`config.mk`:
```
export PLATFORM = ihp-sg13g2
export DESIGN_NAME = mult_operand_feeder
export DESIGN_NICKNAME = d
export VERILOG_FILES = /design/src/rtl/mult_operand_feeder.sv
export SDC_FILE = /design/constraint.sdc
export NUM_CORES = 1
export LEC_CHECK = 0
export BUFFER_PORTS_ARGS = -buffer_cell sg13g2_buf_1
export CORE_ASPECT_RATIO = 1.25
export CORE_UTILIZATION = 35
export CTS_BUF_LIST = sg13g2_buf_4 sg13g2_buf_8 sg13g2_buf_16
export CTS_CLUSTER_DIAMETER = 50
export CTS_CLUSTER_SIZE = 8
export DETAILED_ROUTE_END_ITERATION = 6
export PLACE_DENSITY = 0.51
export RECOVER_POWER = 100
export SLEW_MARGIN = 20
export SYNTH_ARGS = -nofsm -noshare
export SYNTH_HDL_FRONTEND = slang
export SYNTH_SLANG_ARGS = --single-unit
export TNS_END_PERCENT = 20
```
`constraint.sdc`:
```
create_clock -name clk -period 2.8 [get_ports clk]
set_input_delay 0.28 -clock clk [delete_from_list [all_inputs] [get_ports clk]]
set_output_delay 0.28 -clock clk [all_outputs]
set_load 0.1 [all_outputs]
```
`src/rtl/mult_operand_feeder.sv`:
```
// ---------------------------------------------------------------------------
// mult_operand_feeder
//
// Upstream stage of the 16x16 multiplier / result-memory block. Operand pairs
// arrive over a valid/ready handshake and are buffered in a small FIFO. They
// are issued to the multiplier one 2^LOGDEPTH-product block at a time. After
// the last pair of a block has been issued and the multiplier pipeline has
// settled, the block read-back is started and its beats are counted before
// the next block may issue.
//
// Ports
//   clk, rst_n          clock (rising edge) and asynchronous active-low reset
//   in_valid/in_ready   operand pair handshake (in_ready = FIFO not full)
//   in_op0/in_op1       operand pair
//   EN_mult/RDY_mult    issue handshake to the multiplier
//   mult_input0/1       FIFO head operands (0 while the FIFO is empty)
//   EN_blockRead        one-cycle pulse starting the block read-back
//   VALID_memVal        one read-back beat per high cycle
//   busy                high whenever the feeder is not in ISSUE
//   blocks_done         count of completed blocks (wraps)
//   err_timeout         sticky read-back timeout flag
// ---------------------------------------------------------------------------
module mult_operand_feeder #(
    parameter int OP_WIDTH      = 16,
    parameter int FIFO_LOGDEPTH = 2,
    parameter int LOGDEPTH      = 6,
    parameter int SETTLE_CYC    = 8,
    parameter int READ_BEATS    = 64,
    parameter int TIMEOUT_CYC   = 256
) (
    input  logic                clk,
    input  logic                rst_n,
    input  logic                in_valid,
    output logic                in_ready,
    input  logic [OP_WIDTH-1:0] in_op0,
    input  logic [OP_WIDTH-1:0] in_op1,
    output logic                EN_mult,
    input  logic                RDY_mult,
    output logic [OP_WIDTH-1:0] mult_input0,
    output logic [OP_WIDTH-1:0] mult_input1,
    output logic                EN_blockRead,
    input  logic                VALID_memVal,
    output logic                busy,
    output logic [15:0]         blocks_done,
    output logic                err_timeout
);

    localparam int FIFO_DEPTH = 1 << FIFO_LOGDEPTH;
    localparam int SETTLE_W   = $clog2(SETTLE_CYC + 1);
    localparam int BEAT_W     = $clog2(READ_BEATS + 1);
    localparam int IDLE_W     = $clog2(TIMEOUT_CYC + 1);

    localparam logic [FIFO_LOGDEPTH:0] FIFO_FULL_CNT = (FIFO_LOGDEPTH+1)'(FIFO_DEPTH);
    localparam logic [LOGDEPTH-1:0]    ISSUE_LAST    = {LOGDEPTH{1'b1}};
    localparam logic [SETTLE_W-1:0]    SETTLE_LAST   = SETTLE_W'(SETTLE_CYC - 1);
    localparam logic [BEAT_W-1:0]      BEATS_LAST    = BEAT_W'(READ_BEATS - 1);
    localparam logic [IDLE_W-1:0]      TIMEOUT_LAST  = IDLE_W'(TIMEOUT_CYC - 1);

    typedef enum logic [1:0] {
        ST_ISSUE,
        ST_SETTLE,
        ST_REQ,
        ST_DRAIN
    } state_t;

    // FIFO storage and pointers
    logic [OP_WIDTH-1:0]      fifo_op0_q [FIFO_DEPTH];
    logic [OP_WIDTH-1:0]      fifo_op0_d [FIFO_DEPTH];
    logic [OP_WIDTH-1:0]      fifo_op1_q [FIFO_DEPTH];
    logic [OP_WIDTH-1:0]      fifo_op1_d [FIFO_DEPTH];
    logic [FIFO_LOGDEPTH-1:0] wr_ptr_q, wr_ptr_d;
    logic [FIFO_LOGDEPTH-1:0] rd_ptr_q, rd_ptr_d;
    logic [FIFO_LOGDEPTH:0]   count_q, count_d;

    // Control state
    state_t               state_q, state_d;
    logic [LOGDEPTH-1:0]  issue_cnt_q, issue_cnt_d;
    logic [SETTLE_W-1:0]  settle_cnt_q, settle_cnt_d;
    logic [BEAT_W-1:0]    beat_cnt_q, beat_cnt_d;
    logic [IDLE_W-1:0]    idle_cnt_q, idle_cnt_d;
    logic [15:0]          blocks_done_q, blocks_done_d;
    logic                 err_timeout_q, err_timeout_d;

    logic fifo_empty;
    logic fifo_full;
    logic push;
    logic pop;
    logic en_mult_c;
    logic en_block_read_c;

    assign fifo_empty = (count_q == '0);
    assign fifo_full  = (count_q == FIFO_FULL_CNT);
    assign push       = in_valid && !fifo_full;
    assign pop        = en_mult_c && RDY_mult;

    // Head operands come straight from storage; there is no bypass, so a
    // pair written this cycle only becomes visible next cycle.
    assign in_ready     = !fifo_full;
    assign mult_input0  = fifo_empty ? '0 : fifo_op0_q[rd_ptr_q];
    assign mult_input1  = fifo_empty ? '0 : fifo_op1_q[rd_ptr_q];
    assign EN_mult      = en_mult_c;
    assign EN_blockRead = en_block_read_c;
    assign busy         = (state_q != ST_ISSUE);
    assign blocks_done  = blocks_done_q;
    assign err_timeout  = err_timeout_q;

    // FIFO next state: push and pop are independent, so a full FIFO still drains.
    always_comb begin
        fifo_op0_d = fifo_op0_q;
        fifo_op1_d = fifo_op1_q;
        wr_ptr_d   = wr_ptr_q;
        rd_ptr_d   = rd_ptr_q;
        count_d    = count_q;
        if (push) begin
            fifo_op0_d[wr_ptr_q] = in_op0;
            fifo_op1_d[wr_ptr_q] = in_op1;
            wr_ptr_d             = wr_ptr_q + 1'b1;
        end
        if (pop) begin
            rd_ptr_d = rd_ptr_q + 1'b1;
        end
        if (push && !pop) begin
            count_d = count_q + 1'b1;
        end else if (pop && !push) begin
            count_d = count_q - 1'b1;
        end
    end

    // Block sequencing: issue a full block, let the pipeline settle, pulse the
    // read request, then count read-back beats or give up after a long silence.
    always_comb begin
        state_d         = state_q;
        issue_cnt_d     = issue_cnt_q;
        settle_cnt_d    = settle_cnt_q;
        beat_cnt_d      = beat_cnt_q;
        idle_cnt_d      = idle_cnt_q;
        blocks_done_d   = blocks_done_q;
        err_timeout_d   = err_timeout_q;
        en_mult_c       = 1'b0;
        en_block_read_c = 1'b0;
        case (state_q)
            ST_ISSUE: begin
                en_mult_c = !fifo_empty;
                if (!fifo_empty && RDY_mult) begin
                    issue_cnt_d = issue_cnt_q + 1'b1;
                    if (issue_cnt_q == ISSUE_LAST) begin
                        state_d      = ST_SETTLE;
                        settle_cnt_d = '0;
                    end
                end
            end
            ST_SETTLE: begin
                if (settle_cnt_q == SETTLE_LAST) begin
                    state_d = ST_REQ;
                end else begin
                    settle_cnt_d = settle_cnt_q + 1'b1;
                end
            end
            ST_REQ: begin
                en_block_read_c = 1'b1;
                beat_cnt_d      = '0;
                idle_cnt_d      = '0;
                state_d         = ST_DRAIN;
            end
            ST_DRAIN: begin
                if (VALID_memVal) begin
                    beat_cnt_d = beat_cnt_q + 1'b1;
                    idle_cnt_d = '0;
                    if (beat_cnt_q == BEATS_LAST) begin
                        blocks_done_d = blocks_done_q + 16'd1;
                        state_d       = ST_ISSUE;
                    end
                end else begin
                    idle_cnt_d = idle_cnt_q + 1'b1;
                    // The cycle that brings idle_cnt to TIMEOUT_CYC aborts the block.
                    if (idle_cnt_q == TIMEOUT_LAST) begin
                        err_timeout_d = 1'b1;
                        state_d       = ST_ISSUE;
                    end
                end
            end
            default: begin
                state_d = ST_ISSUE;
            end
        endcase
    end

    // All state registers; reset discards queued pairs and any partial block.
    always_ff @(posedge clk or negedge rst_n) begin
        if (!rst_n) begin
            for (int i = 0; i < FIFO_DEPTH; i++) begin
                fifo_op0_q[i] <= '0;
                fifo_op1_q[i] <= '0;
            end
            wr_ptr_q      <= '0;
            rd_ptr_q      <= '0;
            count_q       <= '0;
            state_q       <= ST_ISSUE;
            issue_cnt_q   <= '0;
            settle_cnt_q  <= '0;
            beat_cnt_q    <= '0;
            idle_cnt_q    <= '0;
            blocks_done_q <= '0;
            err_timeout_q <= 1'b0;
        end else begin
            fifo_op0_q    <= fifo_op0_d;
            fifo_op1_q    <= fifo_op1_d;
            wr_ptr_q      <= wr_ptr_d;
            rd_ptr_q      <= rd_ptr_d;
            count_q       <= count_d;
            state_q       <= state_d;
            issue_cnt_q   <= issue_cnt_d;
            settle_cnt_q  <= settle_cnt_d;
            beat_cnt_q    <= beat_cnt_d;
            idle_cnt_q    <= idle_cnt_d;
            blocks_done_q <= blocks_done_d;
            err_timeout_q <= err_timeout_d;
        end
    end

endmodule

```
Yosys cells after proc, flatten, opt, wreduce, memory -nomap -nowiden
Cells that the tools add are included.
{"block": "op_classes", "add_sub_neg": 9, "n_mul": 0, "n_div": 0, "n_lt_le_gt_ge": 3, "eq_ne": 15, "shift": 0, "mux": 31, "n_bitwise": 3, "reduce_logical": 22}
{"operator": "bitwise mux 64 bit", "count": 2}
{"operator": "2-to-1 mux 16 bit", "count": 7}
{"operator": "binary-select mux 16 bit (select 2 bit)", "count": 2}
{"operator": "demux 16 bit (select 2 bit)", "count": 1}
{"operator": "case mux 9 bit (2 select lines)", "count": 1}
{"operator": "adder 16 x 1 -> 16 bit (second input constant)", "count": 1}
{"operator": "case mux 7 bit (2 select lines)", "count": 1}
{"operator": "2-to-1 mux 2 bit", "count": 6}
{"operator": "2-to-1 mux 4 bit", "count": 3}
{"operator": "inequality test 2 bit (second input constant)", "count": 5}
{"operator": "adder 9 x 1 -> 9 bit (second input constant)", "count": 1}
{"operator": "equality test 9 x 8 -> 1 bit (second input constant)", "count": 1}
{"operator": "2-to-1 mux 9 bit", "count": 1}
{"operator": "case mux 2 bit (4 select lines)", "count": 1}
{"operator": "case mux 4 bit (2 select lines)", "count": 1}
{"operator": "nonzero test 2 bit", "count": 4}
{"operator": "adder 7 x 1 -> 7 bit (second input constant)", "count": 1}
{"operator": "equality test 7 x 6 -> 1 bit (second input constant)", "count": 1}
{"operator": "2-to-1 mux 7 bit", "count": 1}
{"operator": "adder 6 x 1 -> 6 bit (second input constant)", "count": 1}
{"operator": "equality test 6 bit (second input constant)", "count": 1}
{"operator": ">= comparator 3 bit (second input constant)", "count": 2}
{"operator": "logical AND 1 bit", "count": 6}
{"operator": "2-to-1 mux 3 bit", "count": 2}
{"operator": "20 further kinds", "count": 30}
{"block": "word_totals", "register_bits": 180, "latchBits": 0, "ramBits": 0, "rom_bits": 0, "in_bits": 37, "output_inout_bits": 53, "elab_cells": 101, "n_memories": 0}

Logic depth before layout (Yosys ltp)
Gate-level depths: netlist (run 1).
{"block": "logic_depth", "ltp_word": 7, "mapped_depth": 7, "ltp_nobuf": 5}

Least setup slack after synthesis (run 1)
Ideal clock, no wire load.
{"block": "synth_timing", "path_type": "register to output", "start": "register rd_ptr_q[0]", "end": "output mult_input1[6]", "arrival_time_ns": 1.375, "t_required_ns": 2.520, "setup_slack_ns": 1.145, "path_stages_with_launch": 5, "path_buffers": 2, "cell_sequence": "dfrbpq_1 buf_2 buf_2 mux4_1 nor2b_1"}
{"block": "synth_via", "elab_chain_cells": 5}
{"item": "from (decl)", "line": "72", "text": "logic [FIFO_LOGDEPTH-1:0] rd_ptr_q, rd_ptr_d;"}
{"item": "from (signal assigned)", "line": "209", "text": "rd_ptr_q <= rd_ptr_d;"}
{"item": "NOT 2 -> 3 bit (not written as such)", "line": "100", "text": "assign mult_input1 = fifo_empty ? '0 : fifo_op1_q[rd_ptr_q];"}
{"item": "binary-select mux 16 bit (select 2 bit)", "line": "100"}
{"item": "2-to-1 mux 16 bit (not written as such) (2 in series)", "line": "100"}
{"item": "2-to-1 mux 16 bit", "line": "100"}
{"item": "to (decl)", "line": "40", "text": "output logic [OP_WIDTH-1:0] mult_input1,"}
No other way between the ends. The select of a mux whose other input is x is not followed.

Worst setup path in the final report (run 1)
{"block": "layout_timing", "start": "register rd_ptr_q[0]", "end": "output mult_input1[10]"}
The elaborated chain is that of the path after synthesis.

==> results.yml, run 1 <==
status:
  status: "complete, but fails checks"
  violations: "fanout limit"
critical_path:
  reg2regPathDepth: 6
  crit_fanout: 8
  worst_ep_arrival_time_ns: 2.05
  crit_type: "reg -> out"
  reg2reg_to: "fifo_op1_q[52]"
  slowest_delay_ns: 0.40
  critical_path.top_delay_family: "buffers and inverters"
  critPathBufInv: 3
  crit_path_cell_trace: "buf_1 > buf_4 > mux4_1 > nor2b_1 > buf_1"
  end_kind: "output port"
  required_ns: 2.52
  path_common_cell: "buf_1"
  start_kind: "flop"
  cp_slowest_cell: "dfrbpq_1"
  r2r_setup_slack_ns: 0.67
  r2r-start: "count_q[0]"
timing:
  period_needed_ns: 2.33
  maxSlewViolCount: 0
  fmax_ghz: 0.430
  fin_tns_setup_ns: 0
  fin_skew_ns: 0.00509
  hold_ws_ns: 0.141
  rsz0062_at_grt: "false"
  post-route-period-util_pct: 83.1
  max_slew_margin_pct: 65.8
  fanout_violations: 1
  setup_violations: 0
  hold_viol: 0
  tightest_slew_ns: 0.858
yosys:
  syn_area_per_cell_um2: 24.5
  synth_top_area_cell: "dfrbpq_1"
  synth_common_cells: "dfrbpq_1, mux2_1, nor2b_1"
  netlist_area_um2: 15400
  yosysTopAreaCellShare_pct: 57.1
  ys_seq_area_share_pct: 57.1
  yosysMostFrequentCell: "dfrbpq_1"
  syn_nets: 668
  yosys-top-cells-area: "dfrbpq_1, mux2_1, mux4_1"
  ys_seq_elements: 180
  synthDistinctLibCells: 35
  syn_inst: 631
  yosysWarningCount: 1
  synth_ff_type: "dfrbpq_1"
global_route:
  grt_max_degree: 17
  grt_overflow: 0
  grt_pass1_wl_um: 43200
  grt_pass1_vias: 5940
  grt.total_usage_pct: 6.27
  antenna_found_initial: 0
die:
  die_area_um2: 60100
  taps: 0
  ios: 90
  die_h_um: 270
  start_util_pct: 35.8
  num_rows: 61
  core_area_um2: 43200
  dieWidth_um: 223
worst_hold_path:
  whs_path_depth: 2
  min_to: "fifo_op1_q[20]"
  holdCritPathClass: "in -> reg"
  min_from: "in_op1[4]"
pwr:
  power_density_nw_per_um2: 592
  comb_power_share_pct: 25.7
  p_seq_share_pct: 49.9
  intPower_w: 0.00758
  worst_ir_drop_vdd_v: 0.00522
  p_clk_share_pct: 24.4
  switchingPower_w: 0.00277
  p_sw_share_pct: 26.8
  p_leak_nw: 1720
drt:
  totalWireLength_um: 27800
  first_pass_iters: 4
  drtIter0Drc: 191
  detailroute.via_count: 5339
  drtAntennaViolNets: 0
  viasPerCell: 6.60
  drc: 0
  wl_per_cell_um: 34.4
layout:
  final.fill_count: 2551
  final_net_count: 836
  drive_gt1_share_pct: 6.43
  area_growth_pct: 13.3
  fin_cells: 809
  antennaDiodeCount: 0
clocking:
  cts_buffer_depth: 3
  cts-root-buf: "buf_8"
  htreeDepth: 5
  numCtsBuffers: 49
  clkTransAtPathRegs_ns: 0.03
  cts_setup_buffers: 0
  insertion_delay_ns: 0.37
  cts_sinks: 180
  cts_resized: 0
  cts_tree: "built"
  cts_hold_buffers: 0
run:
  drv_cap: 0
place:
  place_inst: 748
  hpwlAfterDp_um: 20400
  io_buffers: 89
  place_congestion: 0.510
## power groups by stage
stage	combinational [W]	clock, W	sequential [W]
5_1_grt	0.00284	0.00270	0.00525
4_1_cts	0.00271	0.00257	0.00518
2_1_floorplan	0.00234	0	0.00506
6_report	0.00266	0.00253	0.00517
3_3_place_gp	0.00267	0	0.00517
3_5_place_dp	0.00269	0	0.00521
## metal layers
layer | global-route usage [%] | wire (um) | vias up
Metal3 | 10.7 | 13100 | 39
Metal1 | - | - | 2769
Metal5 | 0 | 0 | -
Metal4 | 0 | 250 | 0
Metal2 | 14.7 | 14400 | 2531
## worst reg2reg max path, stage delays in order (launching register included)
cell	delay (ns)
dfrbpq_1	0.24
nor2_1	0.10
a21o_1	0.14
nor3_1	0.65
buf_1	0.40
buf_1	0.28
mux2_1	0.21
## layout make-up
class	count	area [um^2]	area share [%]
Inverter	18	98.0	0.560
Sequential cell	180	8820	50.4
Multi-Input combinational cell	389	5820	33.3
Clock inverter	12	65.3	0.373
Timing Repair Buffer	161	1180	6.76
Clock buffer	49	1500	8.60
## worst max-delay path by stage
stage | from | end | slack (ns) | cells past startpoint
2_1_floorplan | rd_ptr_q[0] | mult_input1[6] | 1.15 | 4
6_report | rd_ptr_q[0] | mult_input1[10] | 0.47 | 5
3_5_place_dp | rd_ptr_q[0] | mult_input1[10] | 0.90 | 5
3_3_place_gp | rd_ptr_q[0] | mult_input1[10] | 0.92 | 5
4_1_cts | rd_ptr_q[0] | mult_input1[10] | 0.50 | 5
5_1_grt | rd_ptr_q[0] | mult_input1[10] | 0.31 | 5
## cells in the final DEF (no fill, tap or decap), types with 2 or more instances in the layout
cell        n
inv_1      30
nor2b_1    37
and2_1      8
nand4_1    11
nand2_1    24
mux2_1    129
nor2_1     25
a22oi_1     3
nor3_1     13
and3_1      2
buf_8      33
a21oi_1    12
xnor2_1    21
buf_1     159
mux4_1     32
nand3b_1    3
nand2b_1    7
nand3_1    16
a21o_1      4
dfrbpq_1  180
buf_4       2
o21ai_1    16
xor2_1     14
buf_16     16
nor4_1      7
## sequential cells by signal, indices dropped and copies added, names as in the netlist
register / cells
fifo_op0_q: 64
beat_cnt_q: 7
settle_cnt_q: 4
count_q: 3
wr_ptr_q: 2
err_timeout: 1
fifo_op1_q: 64
state_q: 2
idle_cnt_q: 9
issue_cnt_q: 6
rd_ptr_q: 2
blocks_done: 16
## logic make-up (layout without fill, tap and decap cells)
kind of cell | count (synthesis) | in the layout | share of synthesized area [%]
mux | 161 | 161 | 23.1
buf+inv | 62 | 240 | 4.67
simple gates | 157 | 157 | 9.51
compound gates | 36 | 36 | 2.32
xor+xnor | 35 | 35 | 3.29
flops | 180 | 180 | 57.1
## through the flow
| stage | util (%) | cell area, um^2 | worst slack (ns) | power [W] |
|---|---|---|---|---|
| 6_report | 40.5 | 17500 | 0.474 | 0.0104 |
| 5_1_grt | 40.5 | 17500 | 0.311 | 0.0108 |
| 4_1_cts | 40.7 | 17600 | 0.495 | 0.0105 |
| 3_5_place_dp | 37.1 | 16000 | 0.897 | 0.00790 |
| 3_3_place_gp | 37.1 | 16000 | 0.925 | 0.00784 |
| 2_1_floorplan | - | 15400 | 1.15 | 0.00740 |
(Power assumes the default switching activity.)
==> run 2: changes to the inputs <==
--- a/config.mk
+++ b/config.mk
@@ -12,7 +12,7 @@
 export CTS_CLUSTER_DIAMETER = 50
 export CTS_CLUSTER_SIZE = 8
 export DETAILED_ROUTE_END_ITERATION = 6
-export PLACE_DENSITY = 0.51
+export PLACE_DENSITY = 0.53
 export RECOVER_POWER = 100
 export SLEW_MARGIN = 20
 export SYNTH_ARGS = -nofsm -noshare
==> constraint.sdc (replaced) <==
create_clock -name clk -period 2 [get_ports clk]
set_input_delay 0.2 -clock clk [delete_from_list [all_inputs] [get_ports clk]]
set_output_delay 0.2 -clock clk [all_outputs]
set_load 0.1 [all_outputs]
==> run 2 against run 1 <==
The flow still finishes with violations (fanout limit). Clock-buffer cell count unchanged. Total power up 41%. Sequential cell count unchanged. Critical endpoint is now mult_input0[15]. Largest power group unchanged. Highest routed layer unchanged.
==> results.yml, run 2 (synthesized netlist as in run 1, its figures left out) <==
worst_hold_path:
  holdCritPathClass: "in -> reg"
global_route:
  grt_overflow: 0
  grt_max_degree: 17
  grt_pass1_wl_um: 42400
  grt.total_usage_pct: 6.15
  grt_pass1_vias: 5893
  antenna_found_initial: 0
critical_path:
  crit_end: "mult_input0[15]"
  crit_fanout: 8
  start_kind: "flop"
  cp-startpoint: "rd_ptr_q[0]"
  crit_type: "reg -> out"
  slowest_delay_ns: 0.39
  reg2regPathDepth: 5
  required_ns: 1.80
  r2r-start: "count_q[0]"
  r2r_setup_slack_ns: 0.26
  crit_path_cell_trace: "buf_1 > mux4_1 > nor2b_1 > buf_2"
  reg2reg_to: "fifo_op0_q[55]"
  worst_ep_arrival_time_ns: 1.62
  end_kind: "output port"
  cp_slowest_cell: "buf_1"
die:
  num_rows: 61
  ios: 90
  die_area_um2: 60100
  core_area_um2: 43200
  start_util_pct: 35.8
  taps: 0
  die_h_um: 270
  dieWidth_um: 223
timing:
  fin_skew_ns: 0.00372
  hold_viol: 0
  fin_tns_setup_ns: 0
  max_slew_margin_pct: 74.3
  setup_violations: 0
  post-route-period-util_pct: 91.2
  maxSlewViolCount: 0
  tightest_slew_ns: 0.645
  rsz0062_at_grt: "false"
  fmax_ghz: 0.548
  fanout_violations: 1
  hold_ws_ns: 0.0589
  worst_slack_ns: 0.176
  period_needed_ns: 1.82
drt:
  totalWireLength_um: 27500
  first_pass_iters: 4
  viasPerCell: 6.58
  detailroute.via_count: 5319
  drtAntennaViolNets: 0
  wl_per_cell_um: 34.0
  drtIter0Drc: 176
  drc: 0
layout:
  final_common_cell: "dfrbpq_1"
  drive_gt1_share_pct: 10.1
  final_net_count: 835
  design_area_um2: 17600
  area_growth_pct: 13.8
  antennaDiodeCount: 0
  layout_common_cells: "dfrbpq_1, mux2_1, buf_1"
clocking:
  clkTransAtPathRegs_ns: 0.03
  cts_buffer_depth: 3
  insertion_delay_ns: 0.37
  numCtsBuffers: 49
  cts-root-buf: "buf_8"
  htreeDepth: 5
  cts_hold_buffers: 0
  cts_sinks: 180
  cts_tree: "built"
pwr:
  power_density_nw_per_um2: 831
  p_leak_nw: 1720
  finalPower_w: 0.0146
  worst_ir_drop_vdd_v: 0.0122
place:
  place_congestion: 0.511
  pre_cts_ws_ns: 0.437
  hpwlAfterDp_um: 20500
  io_buffers: 89
  postPlaceCellArea_um2: 16200
run:
  drv_cap: 0
status:
  status: "complete, but fails checks"
  violations: "fanout limit"
-- run 2: cell count changes in the layout (fill, tap and decap cells not counted), sizes merged --
cell,previous run,this run
buf,210,209
-- run 2: worst min path at each step --
| stage | from | end | slack, ns | cells after the start |
|---|---|---|---|---|
| 2_1_floorplan | settle_cnt_q[3] | settle_cnt_q[3] | 0.25 | 2 |
| 3_3_place_gp | settle_cnt_q[3] | settle_cnt_q[3] | 0.26 | 2 |
| 3_5_place_dp | settle_cnt_q[3] | settle_cnt_q[3] | 0.27 | 2 |
| 4_1_cts | in_op1[6] | fifo_op1_q[22] | 0.03 | 2 |
| 5_1_grt | in_op1[4] | fifo_op1_q[20] | 0.02 | 2 |
| 6_report | in_op1[15] | fifo_op1_q[47] | 0.06 | 2 |
-- run 2: cell type report --
cell class | count | area, um^2
flip-flops and latches | 180 | 8820
fillers | 2560 | 25600
clock buffers | 49 | 1500
clock inverters | 12 | 65.3
repair buffers | 160 | 1240
multi-input cells | 389 | 5830
inverters | 18 | 98.0
-- run 2: critical path, delay by kind of cell (launching register included) --
kind / cells / cell delay (ns)
AND/OR/NAND/NOR: 1 / 0.13
buffers and inverters: 2 / 0.64
flip-flops: 1 / 0.22
multiplexers: 1 / 0.26
-- run 2: per-stage QoR --
stage               std cells  utilization (%)
floorplan                 631                -
global placement          747             37.6
detailed placement        747             37.6
CTS                       808             41.3
global route              808             40.7
finish                    808             40.7
-- run 2: report_power, final --
group / switching (W) / internal, W
Combinational: 0.00222 / 0.00157
Sequential: 0.000493 / 0.00674
Clock: 0.00116 / 0.00239
-- run 2: layer usage --
metal   GRT usage, %  wire (um)
Metal2          15.5      15100
Metal3          9.61      12100
Metal4        0.0286        294
Metal5             0          0
-- run 2: timing repair --
action	4_1_cts	5_1_grt
setup buffers	0	0
gates resized for setup	0	1
setup endpoints to repair	0	18
==> run 3: changes to the inputs <==
==> constraint.sdc (replaced) <==
create_clock -name clk -period 2 [get_ports clk]
set_input_delay 0.3 -clock clk [delete_from_list [all_inputs] [get_ports clk]]
set_output_delay 0.3 -clock clk [all_outputs]
set_load 0.1 [all_outputs]
==> run 3 against run 2 <==
Maximum frequency is 2.3% lower. The flow still finishes with violations (fanout limit). Setup slack worse by 0.043 ns. Sequential cell count stayed put. First-iteration DRC count is 30% higher. Cell area is 1.3% higher.
==> results.yml, run 3 (synthesized netlist as in run 1, its figures left out) <==
global_route:
  grt_overflow: 0
  grt_pass1_wl_um: 42400
  grt_max_degree: 17
  grt_pass1_vias: 5915
  antenna_found_initial: 0
  grt.total_usage_pct: 6.14
die:
  num_rows: 61
  dieWidth_um: 223
  start_util_pct: 35.8
  taps: 0
  die_h_um: 270
  die_area_um2: 60100
  core_area_um2: 43200
  ios: 90
layout:
  drive_gt1_share_pct: 11.0
  final.fill_count: 2530
  fin_cells: 817
  final_common_cell: "dfrbpq_1"
  layout_common_cells: "dfrbpq_1, buf_1, mux2_1"
  antennaDiodeCount: 0
  multi_input_area_um2: 5840
  final_net_count: 844
  fin_util_pct: 41.2
  area.sequential_um2: 8820
  area_growth_pct: 15.3
timing:
  fin_skew_ns: 0.0104
  setup_violations: 0
  fmax_ghz: 0.535
  fanout_violations: 1
  period_needed_ns: 1.87
  fin_tns_setup_ns: 0
  rsz0062_at_grt: "false"
  hold_viol: 0
  max_slew_margin_pct: 79.3
  tightest_slew_ns: 0.518
  post-route-period-util_pct: 93.4
  maxSlewViolCount: 0
clocking:
  cts_sinks: 180
  insertion_delay_ns: 0.37
  cts_buffer_depth: 3
  clkTransAtPathRegs_ns: 0.03
  cts_setup_buffers: 0
  cts-root-buf: "buf_8"
  cts_resized: 0
  cts_hold_buffers: 0
  numCtsBuffers: 49
  htreeDepth: 5
  cts_tree: "built"
place:
  io_buffers: 89
  place_congestion: 0.504
  hpwlAfterDp_um: 20500
  place_inst: 756
drt:
  drtIter0Drc: 228
  first_pass_iters: 4
  drtAntennaViolNets: 0
  viasPerCell: 6.51
  detailroute.via_count: 5316
  drc: 0
  totalWireLength_um: 27500
  wl_per_cell_um: 33.6
pwr:
  worst_ir_drop_vdd_v: 0.00633
  power_density_nw_per_um2: 831
  p_leak_nw: 1710
status:
  status: "complete, but fails checks"
  violations: "fanout limit"
critical_path:
  crit_type: "reg -> out"
  start_kind: "flop"
  cp-startpoint: "rd_ptr_q[0]"
  required_ns: 1.70
  crit_fanout: 7
  end_kind: "output port"
  worst_ep_arrival_time_ns: 1.57
  r2r-start: "count_q[0]"
run:
  drv_cap: 0
worst_hold_path:
  min_from: "in_op0[4]"
  holdCritPathClass: "in -> reg"
[run 3: cell types whose count changed in the layout (fill, tap and decap cells not counted)]
cell | previous run | this run
buf_1 | 129 | 132
buf_2 | 27 | 16
buf_4 | 4 | 15
buf_8 | 33 | 39
nor2_1 | 25 | 24
nor2_2 | 0 | 1
nor3_1 | 12 | 11
nor3_2 | 1 | 2
[run 3: final timing paths]
check | end | slack [ns] | cells after the start
worst max-delay path | mult_input1[5] | 0.13 | 5
worst min-delay path | fifo_op0_q[20] | 0.16 | 2
worst max register to register | fifo_op1_q[27] | 0.36 | 5
worst min register to register | issue_cnt_q[5] | 0.27 | 1
max in group asynchronous | fifo_op1_q[30] | 0.97 | 4
min in group asynchronous | fifo_op0_q[60] | 0.23 | 1
[run 3: metal layers]
| metal | wire [um] | share of wire [%] | global-route usage, % |
|---|---|---|---|
| Metal2 | 15300 | 56 | 15.3 |
| Metal3 | 12000 | 44 | 9.74 |
| Metal4 | 149 | 0.54 | 0 |
| Metal5 | 20 | 0.073 | 0 |
[run 3: final cells by class]
type,count,share of cell area (%)
clock inverter,12,0.367
timing repair buffer,169,8.22
multi-input combinational,389,32.8
sequential,180,49.6
clock buffer,49,8.46
inverter,18,0.551
[run 3: critical path, stage by stage (launching register included)]
cell	delay (ns)
dfrbpq_1	0.25
buf_4	0.19
buf_1	0.23
mux4_1	0.30
nor2b_1	0.10
buf_8	0.12
[run 3: report_power, final]
group          internal (W)  switching (W)
combinational       0.00175        0.00226
sequential          0.00675       0.000500
clock               0.00239        0.00114
[run 3: metrics by stage]
step                power, W  hold slack (ns)  setup WS (ns)  cell area [um^2]
floorplan             0.0104            0.246          0.325             15400
global placement      0.0115            0.259          0.429             16500
detailed placement    0.0116            0.272          0.403             16500
CTS                   0.0152            0.135         0.0463             18100
global route          0.0153            0.127        0.00849             17800
finish                0.0148            0.159          0.132             17800
